===== src/rtl/mem_arbiter.sv =====
// Two-port round-robin arbiter in front of a single fixed-latency memory port.
// CPU and host requests are latched at grant, run for MEM_LATENCY strobe cycles, then acked.
module mem_arbiter #(
    parameter int WORD_SIZE     = 16,
    parameter int MEM_ADDR_SIZE = 16,
    parameter int MEM_LATENCY   = 2
) (
    input  logic                     clock,
    input  logic                     reset,
    input  logic                     cpu_req,
    input  logic                     cpu_we,
    input  logic [MEM_ADDR_SIZE-1:0] cpu_addr,
    input  logic [WORD_SIZE-1:0]     cpu_wdata,
    output logic                     cpu_ack,
    output logic [WORD_SIZE-1:0]     cpu_rdata,
    input  logic                     host_req,
    input  logic                     host_we,
    input  logic [MEM_ADDR_SIZE-1:0] host_addr,
    input  logic [WORD_SIZE-1:0]     host_wdata,
    input  logic                     host_lock,
    output logic                     host_ack,
    output logic [WORD_SIZE-1:0]     host_rdata,
    output logic [MEM_ADDR_SIZE-1:0] mem_address,
    output logic [WORD_SIZE-1:0]     mem_write_data,
    output logic                     mem_read,
    output logic                     mem_write,
    input  logic [WORD_SIZE-1:0]     mem_read_data,
    output logic [1:0]               grant
);

    typedef enum logic [1:0] {IDLE, ACCESS, RESP} state_t;

    localparam int CNT_W = (MEM_LATENCY > 1) ? $clog2(MEM_LATENCY) : 1;
    localparam logic [CNT_W-1:0] CNT_LOAD = CNT_W'(MEM_LATENCY - 1);

    state_t                     state_q, state_d;
    logic [CNT_W-1:0]           cnt_q, cnt_d;
    logic                       owner_host_q, owner_host_d;
    logic                       last_host_q, last_host_d;
    logic                       lock_q, lock_d;
    logic                       we_q, we_d;
    logic [MEM_ADDR_SIZE-1:0]   addr_q, addr_d;
    logic [WORD_SIZE-1:0]       wdata_q, wdata_d;
    logic [WORD_SIZE-1:0]       cpu_rdata_q, cpu_rdata_d;
    logic [WORD_SIZE-1:0]       host_rdata_q, host_rdata_d;
    logic                       pick_host;

    // Host wins when alone, when the CPU was served last, or when its locked burst continues.
    assign pick_host = host_req && (!cpu_req || !last_host_q || lock_q);

    // NOTE: sequential state uses non-blocking assignments so every flop samples pre-edge values.
    always_ff @(posedge clock) begin
        if (!reset) begin
            state_q      <= IDLE;
            cnt_q        <= '0;
            owner_host_q <= 1'b0;
            last_host_q  <= 1'b1;
            lock_q       <= 1'b0;
            we_q         <= 1'b0;
            addr_q       <= '0;
            wdata_q      <= '0;
            cpu_rdata_q  <= '0;
            host_rdata_q <= '0;
        end else begin
            state_q      <= state_d;
            cnt_q        <= cnt_d;
            owner_host_q <= owner_host_d;
            last_host_q  <= last_host_d;
            lock_q       <= lock_d;
            we_q         <= we_d;
            addr_q       <= addr_d;
            wdata_q      <= wdata_d;
            cpu_rdata_q  <= cpu_rdata_d;
            host_rdata_q <= host_rdata_d;
        end
    end

    always_comb begin
        state_d = state_q;
        unique case (state_q)
            IDLE:    if (cpu_req || host_req) state_d = ACCESS;
            ACCESS:  if (cnt_q == '0) state_d = RESP;
            RESP:    state_d = IDLE;
            default: state_d = IDLE;
        endcase
    end

    // NOTE: every signal gets a default before the case so no latch is inferred.
    always_comb begin
        cnt_d        = cnt_q;
        owner_host_d = owner_host_q;
        last_host_d  = last_host_q;
        lock_d       = lock_q;
        we_d         = we_q;
        addr_d       = addr_q;
        wdata_d      = wdata_q;
        cpu_rdata_d  = cpu_rdata_q;
        host_rdata_d = host_rdata_q;
        unique case (state_q)
            IDLE: begin
                if (cpu_req || host_req) begin
                    owner_host_d = pick_host;
                    last_host_d  = pick_host;
                    we_d         = pick_host ? host_we    : cpu_we;
                    addr_d       = pick_host ? host_addr  : cpu_addr;
                    wdata_d      = pick_host ? host_wdata : cpu_wdata;
                    cnt_d        = CNT_LOAD;
                end
            end
            ACCESS: begin
                if (cnt_q != '0) begin
                    cnt_d = cnt_q - 1'b1;
                end else if (!we_q) begin
                    if (owner_host_q) host_rdata_d = mem_read_data;
                    else              cpu_rdata_d  = mem_read_data;
                end
            end
            RESP: begin
                if (owner_host_q) lock_d = host_lock;
            end
            default: ;
        endcase
    end

    always_comb begin
        mem_read       = 1'b0;
        mem_write      = 1'b0;
        mem_address    = '0;
        mem_write_data = '0;
        cpu_ack        = 1'b0;
        host_ack       = 1'b0;
        grant          = 2'b00;
        unique case (state_q)
            ACCESS: begin
                mem_read    = ~we_q;
                mem_write   = we_q;
                mem_address = addr_q;
                if (we_q) mem_write_data = wdata_q;
                grant       = owner_host_q ? 2'b10 : 2'b01;
            end
            RESP: begin
                cpu_ack  = ~owner_host_q;
                host_ack = owner_host_q;
                grant    = owner_host_q ? 2'b10 : 2'b01;
            end
            default: ;
        endcase
    end

    assign cpu_rdata  = cpu_rdata_q;
    assign host_rdata = host_rdata_q;

endmodule


===== config.mk =====
export PLATFORM = asap7
export DESIGN_NAME = mem_arbiter
export DESIGN_NICKNAME = d
export VERILOG_FILES = /design/src/rtl/mem_arbiter.sv
export SDC_FILE = /design/constraint.sdc
export NUM_CORES = 1
export LEC_CHECK = 0
export ABC_CLOCK_PERIOD_IN_PS = 620
export CORE_ASPECT_RATIO = 1.4
export CORE_MARGIN = 2
export CORE_UTILIZATION = 40
export CORNER = TC
export DETAILED_ROUTE_END_ITERATION = 8
export DONT_BUFFER_PORTS = 1
export PLACE_DENSITY = 0.67
export SYNTH_ARGS = -nofsm -noshare
export SYNTH_HDL_FRONTEND = slang
export SYNTH_SLANG_ARGS = --single-unit

===== constraint.sdc =====
# times in ps, capacitances in fF
create_clock -name clock -period 620 [get_ports clock]
set_input_delay 93 -clock clock [delete_from_list [all_inputs] [get_ports clock]]
set_output_delay 93 -clock clock [all_outputs]
set_load 10 [all_outputs]

Word level (Yosys, flattened, before mapping)
Cells that the tools add are included.
{ "word_totals": {"reg_bits": 71, "latchBits": 0, "mem_bits_rw": 0, "romBits": 0, "input_bits": 87, "output_inout_bits": 70, "elab_cells": 51, "memories": 0} }
{ "classes": {"addsub": 1, "n_mul": 0, "n_div": 0, "n_lt_le_gt_ge": 0, "n_eq_ne": 4, "n_shift": 0, "n_mux": 18, "bitwise": 3, "n_reduce_logical": 15} }
{ "ops": {"columns": ["operator", "n"], "rows": [
  ["16-bit two-way mux", 5],
  ["2-bit two-way mux", 4],
  ["2-bit AND reduction", 4],
  ["4-bit AND reduction", 2],
  ["1-bit two-way mux", 7],
  ["2-bit inequality test, second input constant", 2],
  ["2-bit case mux with 2 select lines", 1],
  ["1-bit logical OR", 3],
  ["1-bit NOT", 3],
  ["2-bit by 1-bit equality test with 1-bit output, second input constant", 1],
  ["2-bit equality test, second input constant", 1],
  ["1-bit logical NOT", 2],
  ["2-bit logical NOT", 1],
  ["1-bit case mux with 2 select lines", 1],
  ["2-bit nonzero test", 1],
  ["2-bit OR reduction", 1],
  ["1-bit logical AND", 1],
  ["1-bit subtractor, second input constant", 1]
]} }

Logic depth before layout (Yosys ltp)
Gate-level depths: netlist of the first run.
{ "depth": {"ltp_word": 5, "ltp_mapped": 6, "depth_no_buf": 4} }

Worst setup path after synthesis of the first run
No wires, ideal clock.
{ "synth_timing": {"kind": "register -> output", "from": "reg state_q[0]", "to": "out mem_address[0]", "arrival_time_ps": 229.9, "slack_ps": 297.1, "path_stages_with_launch": 6, "path_buffers": 2, "cell_sequence": "DFFHQNx1 > BUFx3 > INVx2 > NAND2x1 > BUFx3 > NOR2x1"} }
{ "synth_between": {"elab_chain_cells": 2} }
{ "synth_lines": {"columns": ["item", "line", "rtl"], "rows": [
  ["start: declaration", "36", "state_t state_q, state_d;"],
  ["start signal: assignment", "65", "state_q <= state_d;"],
  ["2-bit by 1-bit equality test with 1-bit output", "133", "unique case (state_q)"],
  ["16-bit two-way mux", "133", null],
  ["end: declaration", "23", "output logic [MEM_ADDR_SIZE-1:0] mem_address,"]
]} }
No other way between the ends.

Final worst setup path of the first run
{ "layout_timing": {"from": "reg state_q[0]", "to": "out mem_address[3]"} }
Same word-level chain as after synthesis.

==> run_results.csv, run 1 <==
group,metric,value,unit
run_status,status,"complete, no violations",
route,drt-vias-per-instance,7.06,
finish,utilization,43.5,%
synth,synth-compound-area-share,10.0,%
sta,fin_crit,473,ps
synth,synthXorXnorAreaFrac,0,%
finish,drive_above_1_share,22.2,%
setup_path,critPathLaunchType,"flip-flop",
grt,grt_pass1_vias,3245,
placement,place_congestion,0.561,
pwr,pwr-share-comb,22.7,%
clock_tree,clk_root_buffer_cell,"BUFx4",
clock_tree,clk_pin_slew_worst_paths,25,ps
die,core,122,um^2
clock_tree,htree_levels,3,
die,rows,48,
sta,final_hold_viol_count,0,
setup_path,endpoint_kind,"output pin",
finish,stdcell_area,53.0,um^2
clock_tree,clk_latency,62,ps
route,drt_iter0_drc,63,
synth,avgSynthCellArea,0.125,um^2
route,dr.pass1.iters,4,
grt,grt_max_degree,72,
die,fp.dieH,17.3,um
flow_run,maxCapViolations,0,
pwr,sw_frac_of_total,31.0,%
sta,period_share,76.4,%
placement,dp_hpwl,910,um
finish,n_antenna_cell,0,
sta,finalMaxSlewViolations,0,
die,ioPinCount,157,
pwr,leakage,42.2,nW
route,avgRoutedWirePerCell,2.54,um
sta,worst_pin_slew,236,ps
pwr,p_clk_share,34.8,%
setup_path,cp_max_fo,19,
pwr,power_density,7400,nW/um^2
synth,synth_comb_area_leader,"simple AND/OR/NAND/NOR gates",
setup_path,cp-startpoint,"state_q[0]",
route,wl_m4,250,um
sta,finClkSkew,2.91,ps
grt,gr-total-overflow,0,
clock_tree,clockBufferDepth,2,
pwr,pwr-share-seq,42.5,%
clock_tree,cts_setup_buffers,0,
synth,synth_area,50.5,um^2
clock_tree,cts_tree,"done",
clock_tree,ctsHoldBuffers,0,
synth,yosys.area_share.adder,0,%
pwr,irDropWorstVdd,0.00171,V
grt,grt_usage,6.19,%
setup_path,slowest_delay,100,ps
die,initial_core_util,41.5,%
setup_path,crit_buf_inv,1,
sta,finalSetupTns,0,ps
route,vias,3412,
placement,placed_area,50.3,um^2
sta,grt_setup_unrepaired,"false",
sta,holdWs,42.2,ps
route,route.detailed.drc,0,
die,chipWidth,13.5,um
sta,timing.fmax,2.11,GHz
die,dieArea,233,um^2
finish,syn2layout_area_growth,4.91,%
synth,ys_seq_area_share,41.0,%
grt,grt_pass1_wl,1800,um
route,drt_wl_total,1230,um
finish,stdcell_count,483,
setup_path,rr_startpoint,"state_q[1]",
hold_path,hp-class,"in2reg",
synth,synthCells,403,
synth,synth.distinct_cells,23,
setup_path,worstPathArrival,380,ps
route,dr_wl_m3,471,um
synth,ys_ff_latch,71,
route,antenna_left,0,
pwr,p_int,270,uW
synth,synthSimpleGateAreaFrac,38.6,%
clock_tree,cts.sinks,71,
clock_tree,cts_buffers,9,
synth,synth_fp_nets,490,
route,m2_length,388,um
synth,yosys_warnings,1,
setup_path,path_cells,"INVx2 -> NAND2x1 -> NOR2x1",
setup_path,cp.required,527,ps
setup_path,critPathKind,"reg2out",
placement,port_buffers,0,
setup_path,cp_top_family,"simple AND/OR/NAND/NOR gates",
placement,dp_cells,467,
sta,slew_headroom,26.2,%
hold_path,min_from,"mem_read_data[9]",
clock_tree,cts_resized,0,
pwr,power_switching,121,uW
setup_path,cp_slowest_cell,"NAND2x1",
finish,nets,469,
sta,finalSetupViolations,0,
-- metrics by stage --
step | setup WS, ps | total power [mW]
after global routing | 125 | 0.403
after global placement | 222 | 0.261
after detailed placement | 215 | 0.262
after floorplan | 297 | 0.263
after CTS | 144 | 0.394
final | 147 | 0.392
-- sequential cells by signal, summed over array words and instances (netlist names), 2 cells and up --
| signal | count |
|---|---|
| host_rdata | 16 |
| addr_q | 16 |
| wdata_q | 16 |
| cpu_rdata | 16 |
| state_q | 2 |
-- cell families (layout without fill, tap and decap cells) --
group                  after synthesis  count (layout)
AOI/OAI and AO/OA                   42              42
DFF                                 71              71
buffers and inverters               77              61
and+or+nand+nor                    213             213
-- cells in the mapped netlist (all sizes together) --
library cell	count	area, um^2
AND2	3	0.262
AND3	3	0.262
AND4	34	3.76
AO31	1	0.233
AOI21	2	0.233
BUF	35	3.34
DFFHQN	71	20.7
INV	42	1.87
NAND2	69	6.09
NOR2	32	2.80
OA21	3	0.306
OA211	34	3.97
OA31	1	0.219
OAI21	1	0.117
OR2	2	0.175
OR3	68	5.95
OR4	2	0.204
-- cells in the final DEF, fill, tap and decap left out, drive strengths merged --
cell    Yosys  routed
OA211      34      34
NAND2      69      69
NOR2       32      32
DFFHQN     71      71
AND4       34      34
OA31        1       1
OR2         2       2
OA21        3       3
AND2        3       3
INV        42      43
AO31        1       1
OAI21       1       1
AND3        3       3
OR3        68      68
OR4         2       2
AOI21       2       2
BUF        35      18
-- metal layers --
| metal | part of all wire (%) | GRT usage (%) | vias to the layer above |
|---|---|---|---|
| M1 | - | - | 1314 |
| M2 | 32 | 10.8 | 1742 |
| M3 | 38 | 9.80 | 263 |
| M4 | 20 | 6.74 | 93 |
| M5 | 9.5 | 3.93 | 0 |
| M6 | 0 | 0 | 0 |
| M7 | 0 | 0 | - |
-- final timing paths --
kind	depth (start not counted)	slack, ps	to
worst max-delay path	3	147	mem_address[3]
worst min-delay path	1	42	host_rdata[9]
worst max register to register	5	249	addr_q[15]
worst min register to register	1	61	state_q[1]
-- layout make-up --
| class | count | area (um^2) |
|---|---|---|
| fillers | 579 | 68.8 |
| multi-input cells | 255 | 24.6 |
| flip-flops and latches | 71 | 20.7 |
| well taps | 96 | 2.80 |
| clock buffers | 15 | 2.62 |
| inverters | 42 | 1.87 |
| repair buffers | 3 | 0.321 |
| clock inverters | 1 | 0.0729 |
-- worst register-to-register path, stage by stage, from the launching register on --
cell      delay [ps]
DFFHQNx1          75
OA21x2            36
NAND2x2           95
BUFx6f            83
OR3x1             36
AND4x2            35
-- power by group through the flow --
stage / Combinational, mW / Sequential, mW / Clock [mW]
2_1_floorplan: 0.0930 / 0.170 / 0
3_3_place_gp: 0.0884 / 0.172 / 0
3_5_place_dp: 0.0891 / 0.172 / 0
4_1_cts: 0.0894 / 0.167 / 0.138
5_1_grt: 0.0927 / 0.168 / 0.143
6_report: 0.0889 / 0.167 / 0.136
No activity file was read; power rests on OpenSTA's default activity.
==> inputs of run 2 (changes only) <==
- ABC_CLOCK_PERIOD_IN_PS: 620 -> 470
- clock period: 620 -> 470 ps (I/O delays scaled with it)
==> run_results.csv, run 2 (synthesis results as in run 1) <==
group,metric,value,unit
sta,finalMaxSlewViolations,0,
clock_tree,clockBufferDepth,2,
pwr,irDropWorstVdd,0.00211,V
sta,finalSetupTns,0,ps
clock_tree,ctsHoldBuffers,0,
clock_tree,clk_root_buffer_cell,"BUFx4",
route,vias,3460,
route,wl_m4,227,um
setup_path,cp_max_fo,17,
die,fp.dieH,17.3,um
grt,grt_pass1_wl,1790,um
sta,holdWs,17.5,ps
route,drt-vias-per-instance,6.92,
route,m2_length,408,um
finish,layout_common_cells,"DFFHQNx1, OR3x1, NAND2x1",
placement,port_buffers,0,
setup_path,critPathKind,"reg2out",
die,chipWidth,13.5,um
sta,worst_pin_slew,204,ps
clock_tree,cts_resized,0,
sta,period_share,92.0,%
sta,slew_headroom,36.3,%
grt,grt_pass1_vias,3267,
die,core,122,um^2
clock_tree,cts.sinks,71,
route,dr.pass1.iters,4,
hold_path,holdPathStages,1,
setup_path,rr_worst_depth,5,
finish,nets,486,
flow_run,maxCapViolations,0,
grt,gr-total-overflow,0,
clock_tree,cts_tree,"done",
setup_path,endpoint_kind,"output pin",
route,antenna_left,0,
route,drt_wl_total,1210,um
finish,syn2layout_area_growth,6.41,%
setup_path,worstPathArrival,362,ps
die,initial_core_util,41.5,%
grt,grt_max_degree,101,
setup_path,cp.required,400,ps
clock_tree,clk_pin_slew_worst_paths,23,ps
sta,finClkSkew,3.87,ps
setup_path,critPathLaunchType,"flip-flop",
grt,grt_usage,6.11,%
sta,finalSetupViolations,0,
die,ioPinCount,157,
run_status,status,"complete, no violations",
placement,place_ws,109,ps
finish,final_common_cell,"DFFHQNx1",
hold_path,hp-class,"in2reg",
sta,timing.fmax,2.31,GHz
route,drt_iter0_drc,87,
finish,ff_latch_area,20.7,um^2
route,avgRoutedWirePerCell,2.42,um
route,route.detailed.drc,0,
pwr,power_density,8890,nW/um^2
clock_tree,htree_levels,3,
clock_tree,cts_setup_buffers,0,
sta,setup_ws,37.5,ps
pwr,leakage,43.9,nW
finish,n_antenna_cell,0,
clock_tree,cts_buffers,9,
finish,multi_input_area,24.6,um^2
placement,place_congestion,0.542,
sta,fin_crit,433,ps
sta,final_hold_viol_count,0,
placement,dp_hpwl,902,um
die,rows,48,
die,dieArea,233,um^2
route,dr_wl_m3,466,um
clock_tree,clk_latency,62,ps
finish,drive_above_1_share,25.5,%
sta,grt_setup_unrepaired,"false",
finish,fillers,600,
run 2: per-stage QoR:
stage,area [um^2],utilization [%],std cells,power (mW)
after floorplan,50.5,-,403,0.347
after global placement,51.8,42.5,484,0.347
after detailed placement,51.8,42.5,484,0.348
after CTS,53.7,44.1,500,0.481
after global routing,53.7,44.1,500,0.491
final,53.7,44.1,500,0.478
run 2: critical path, stage by stage (launching register included):
cell,delay (ps)
DFFHQNx1,76
INVx2,24
OR3x1,96
NOR2x1,94
run 2: cell type report:
| class | count | share of cell area [%] |
|---|---|---|
| clock buffers | 14 | 3.28 |
| multi-input cells | 255 | 45.8 |
| well taps | 96 | 5.21 |
| repair buffers | 20 | 3.36 |
| flip-flops and latches | 71 | 38.5 |
| clock inverters | 2 | 0.380 |
| inverters | 42 | 3.47 |
run 2: path summary, 6_finish.rpt:
| path | to | from | slack [ps] |
|---|---|---|---|
| max reg2reg | host_rdata[3] | state_q[1] | 158 |
| min reg2reg | state_q[1] | cnt_q | 63 |
| max | mem_write_data[1] | state_q[1] | 37 |
| min | addr_q[10] | reset | 18 |
run 2: routing by layer:
layer  global-route usage, %  vias to the layer above  share of wire [%]
M1                         -                     1348                  -
M4                      6.40                      102                 19
M3                      9.69                      259                 38
M6                         0                        0                  0
M7                         0                        -                  0
M2                      11.0                     1751                 34
M5                      3.74                        0                9.1
run 2: power by group:
part	switching, mW	total, mW	internal (mW)
clock	0.0652	0.137	0.0713
sequential	0.0152	0.220	0.204
combinational	0.0791	0.122	0.0426
==> inputs of run 3 (changes only) <==
- ABC_CLOCK_PERIOD_IN_PS: 470 -> 500
- clock period: 470 -> 500 ps (I/O delays scaled with it)
==> run_results.csv, run 3 (synthesis results as in run 1) <==
group,metric,value,unit
die,dieArea,233,um^2
clock_tree,htree_levels,3,
grt,grt_max_degree,72,
clock_tree,cts.sinks,71,
sta,fin_crit,457,ps
setup_path,path_cells,"INVx2 -> NAND2x1 -> NOR2x1",
hold_path,min_from,"mem_read_data[14]",
sta,finalMaxSlewViolations,0,
grt,top_usage_layer,"M2",
setup_path,critPathLaunchType,"flip-flop",
setup_path,cp-startpoint,"state_q[0]",
setup_path,rr_startpoint,"state_q[1]",
die,fp.dieH,17.3,um
setup_path,cp_max_fo,19,
setup_path,critPathKind,"reg2out",
pwr,irDropWorstVdd,0.00190,V
sta,grt_setup_unrepaired,"false",
route,vias,3425,
sta,worst_pin_slew,215,ps
clock_tree,cts_resized,0,
sta,finalSetupTns,0,ps
grt,grt_use_m4,5.97,%
route,antenna_left,0,
clock_tree,clockBufferDepth,2,
setup_path,worstPathArrival,382,ps
sta,final_hold_viol_count,0,
finish,utilization,43.0,%
run_status,status,"complete, no violations",
grt,grt_pass1_vias,3187,
sta,timing.fmax,2.19,GHz
route,drt_iter0_drc,85,
setup_path,cp.required,425,ps
setup_path,cp_top_family,"simple AND/OR/NAND/NOR gates",
clock_tree,clk_pin_slew_worst_paths,26,ps
finish,layout_common_cells,"DFFHQNx1, OR3x1, NAND2x1",
setup_path,crit_buf_inv,1,
route,dr.pass1.iters,3,
flow_run,maxCapViolations,0,
finish,n_antenna_cell,0,
sta,slew_headroom,32.9,%
die,core,122,um^2
grt,m2_usage,11.4,%
clock_tree,ctsHoldBuffers,0,
setup_path,endpoint_kind,"output pin",
route,drt-vias-per-instance,7.08,
finish,drive_above_1_share,22.4,%
finish,nets,470,
clock_tree,clk_root_buffer_cell,"BUFx4",
finish,syn2layout_area_growth,3.78,%
grt,grt_pass1_wl,1780,um
setup_path,cp_slowest_cell,"NAND2x1",
clock_tree,clk_latency,62,ps
route,drt_wl_total,1230,um
die,rows,48,
placement,place_congestion,0.563,
clock_tree,cts_tree,"done",
pwr,power_density,8640,nW/um^2
clock_tree,cts_buffers,9,
finish,final_common_cell,"DFFHQNx1",
grt,gr-total-overflow,0,
finish,multi_input_area,24.6,um^2
pwr,leakage,41.2,nW
route,route.detailed.drc,0,
clock_tree,cts_setup_buffers,0,
route,avgRoutedWirePerCell,2.54,um
die,initial_core_util,41.5,%
sta,period_share,91.5,%
die,chipWidth,13.5,um
hold_path,hp-class,"in2reg",
grt,grt_usage,6.08,%
placement,port_buffers,0,
sta,finalSetupViolations,0,
setup_path,slowest_delay,102,ps
finish,fillers,620,
die,ioPinCount,157,
grt,m3_usage,9.38,%
finish,ff_latch_area,20.7,um^2
sta,finClkSkew,3.95,ps
placement,dp_hpwl,921,um
==> run 3: final cells by class <==
type / instances / area share [%]
Inverter: 42 / 3.56
Tap cell: 96 / 5.34
Clock inverter: 2 / 0.362
Multi-Input combinational cell: 255 / 46.9
Sequential cell: 71 / 39.5
Clock buffer: 14 / 3.64
Timing Repair Buffer: 4 / 0.668
==> run 3: metrics by stage <==
stage,cell area [um^2],instances,total power [mW],hold slack [ps],setup slack (ps)
after floorplan,50.5,403,0.327,59.8,195
after global placement,50.3,468,0.323,63.8,119
after detailed placement,50.3,468,0.324,63.0,114
after CTS,52.4,484,0.455,16.9,40.9
after global routing,52.4,484,0.466,18.9,25.7
final,52.4,484,0.453,23.5,42.6
==> run 3: report_power, final <==
| part | switching (mW) | internal [mW] |
|---|---|---|
| registers | 0.0145 | 0.192 |
| logic | 0.0735 | 0.0366 |
| clock network | 0.0622 | 0.0736 |
| total | 0.150 | 0.302 |
==> run 3: worst paths after layout <==
| kind | end | slack [ps] | cells after the start |
|---|---|---|---|
| setup / recovery | mem_address[4] | 43 | 3 |
| hold / removal | host_rdata[14] | 24 | 1 |
| setup reg to reg | host_rdata[7] | 184 | 5 |
| hold reg to reg | state_q[1] | 58 | 1 |
==> run 3: per-layer routing <==
| layer | up-vias | routed length [um] |
|---|---|---|
| M4 | 99 | 214 |
| M7 | - | 0 |
| M2 | 1752 | 425 |
| M6 | 0 | 0 |
| M5 | 0 | 112 |
| M1 | 1316 | - |
| M3 | 258 | 475 |
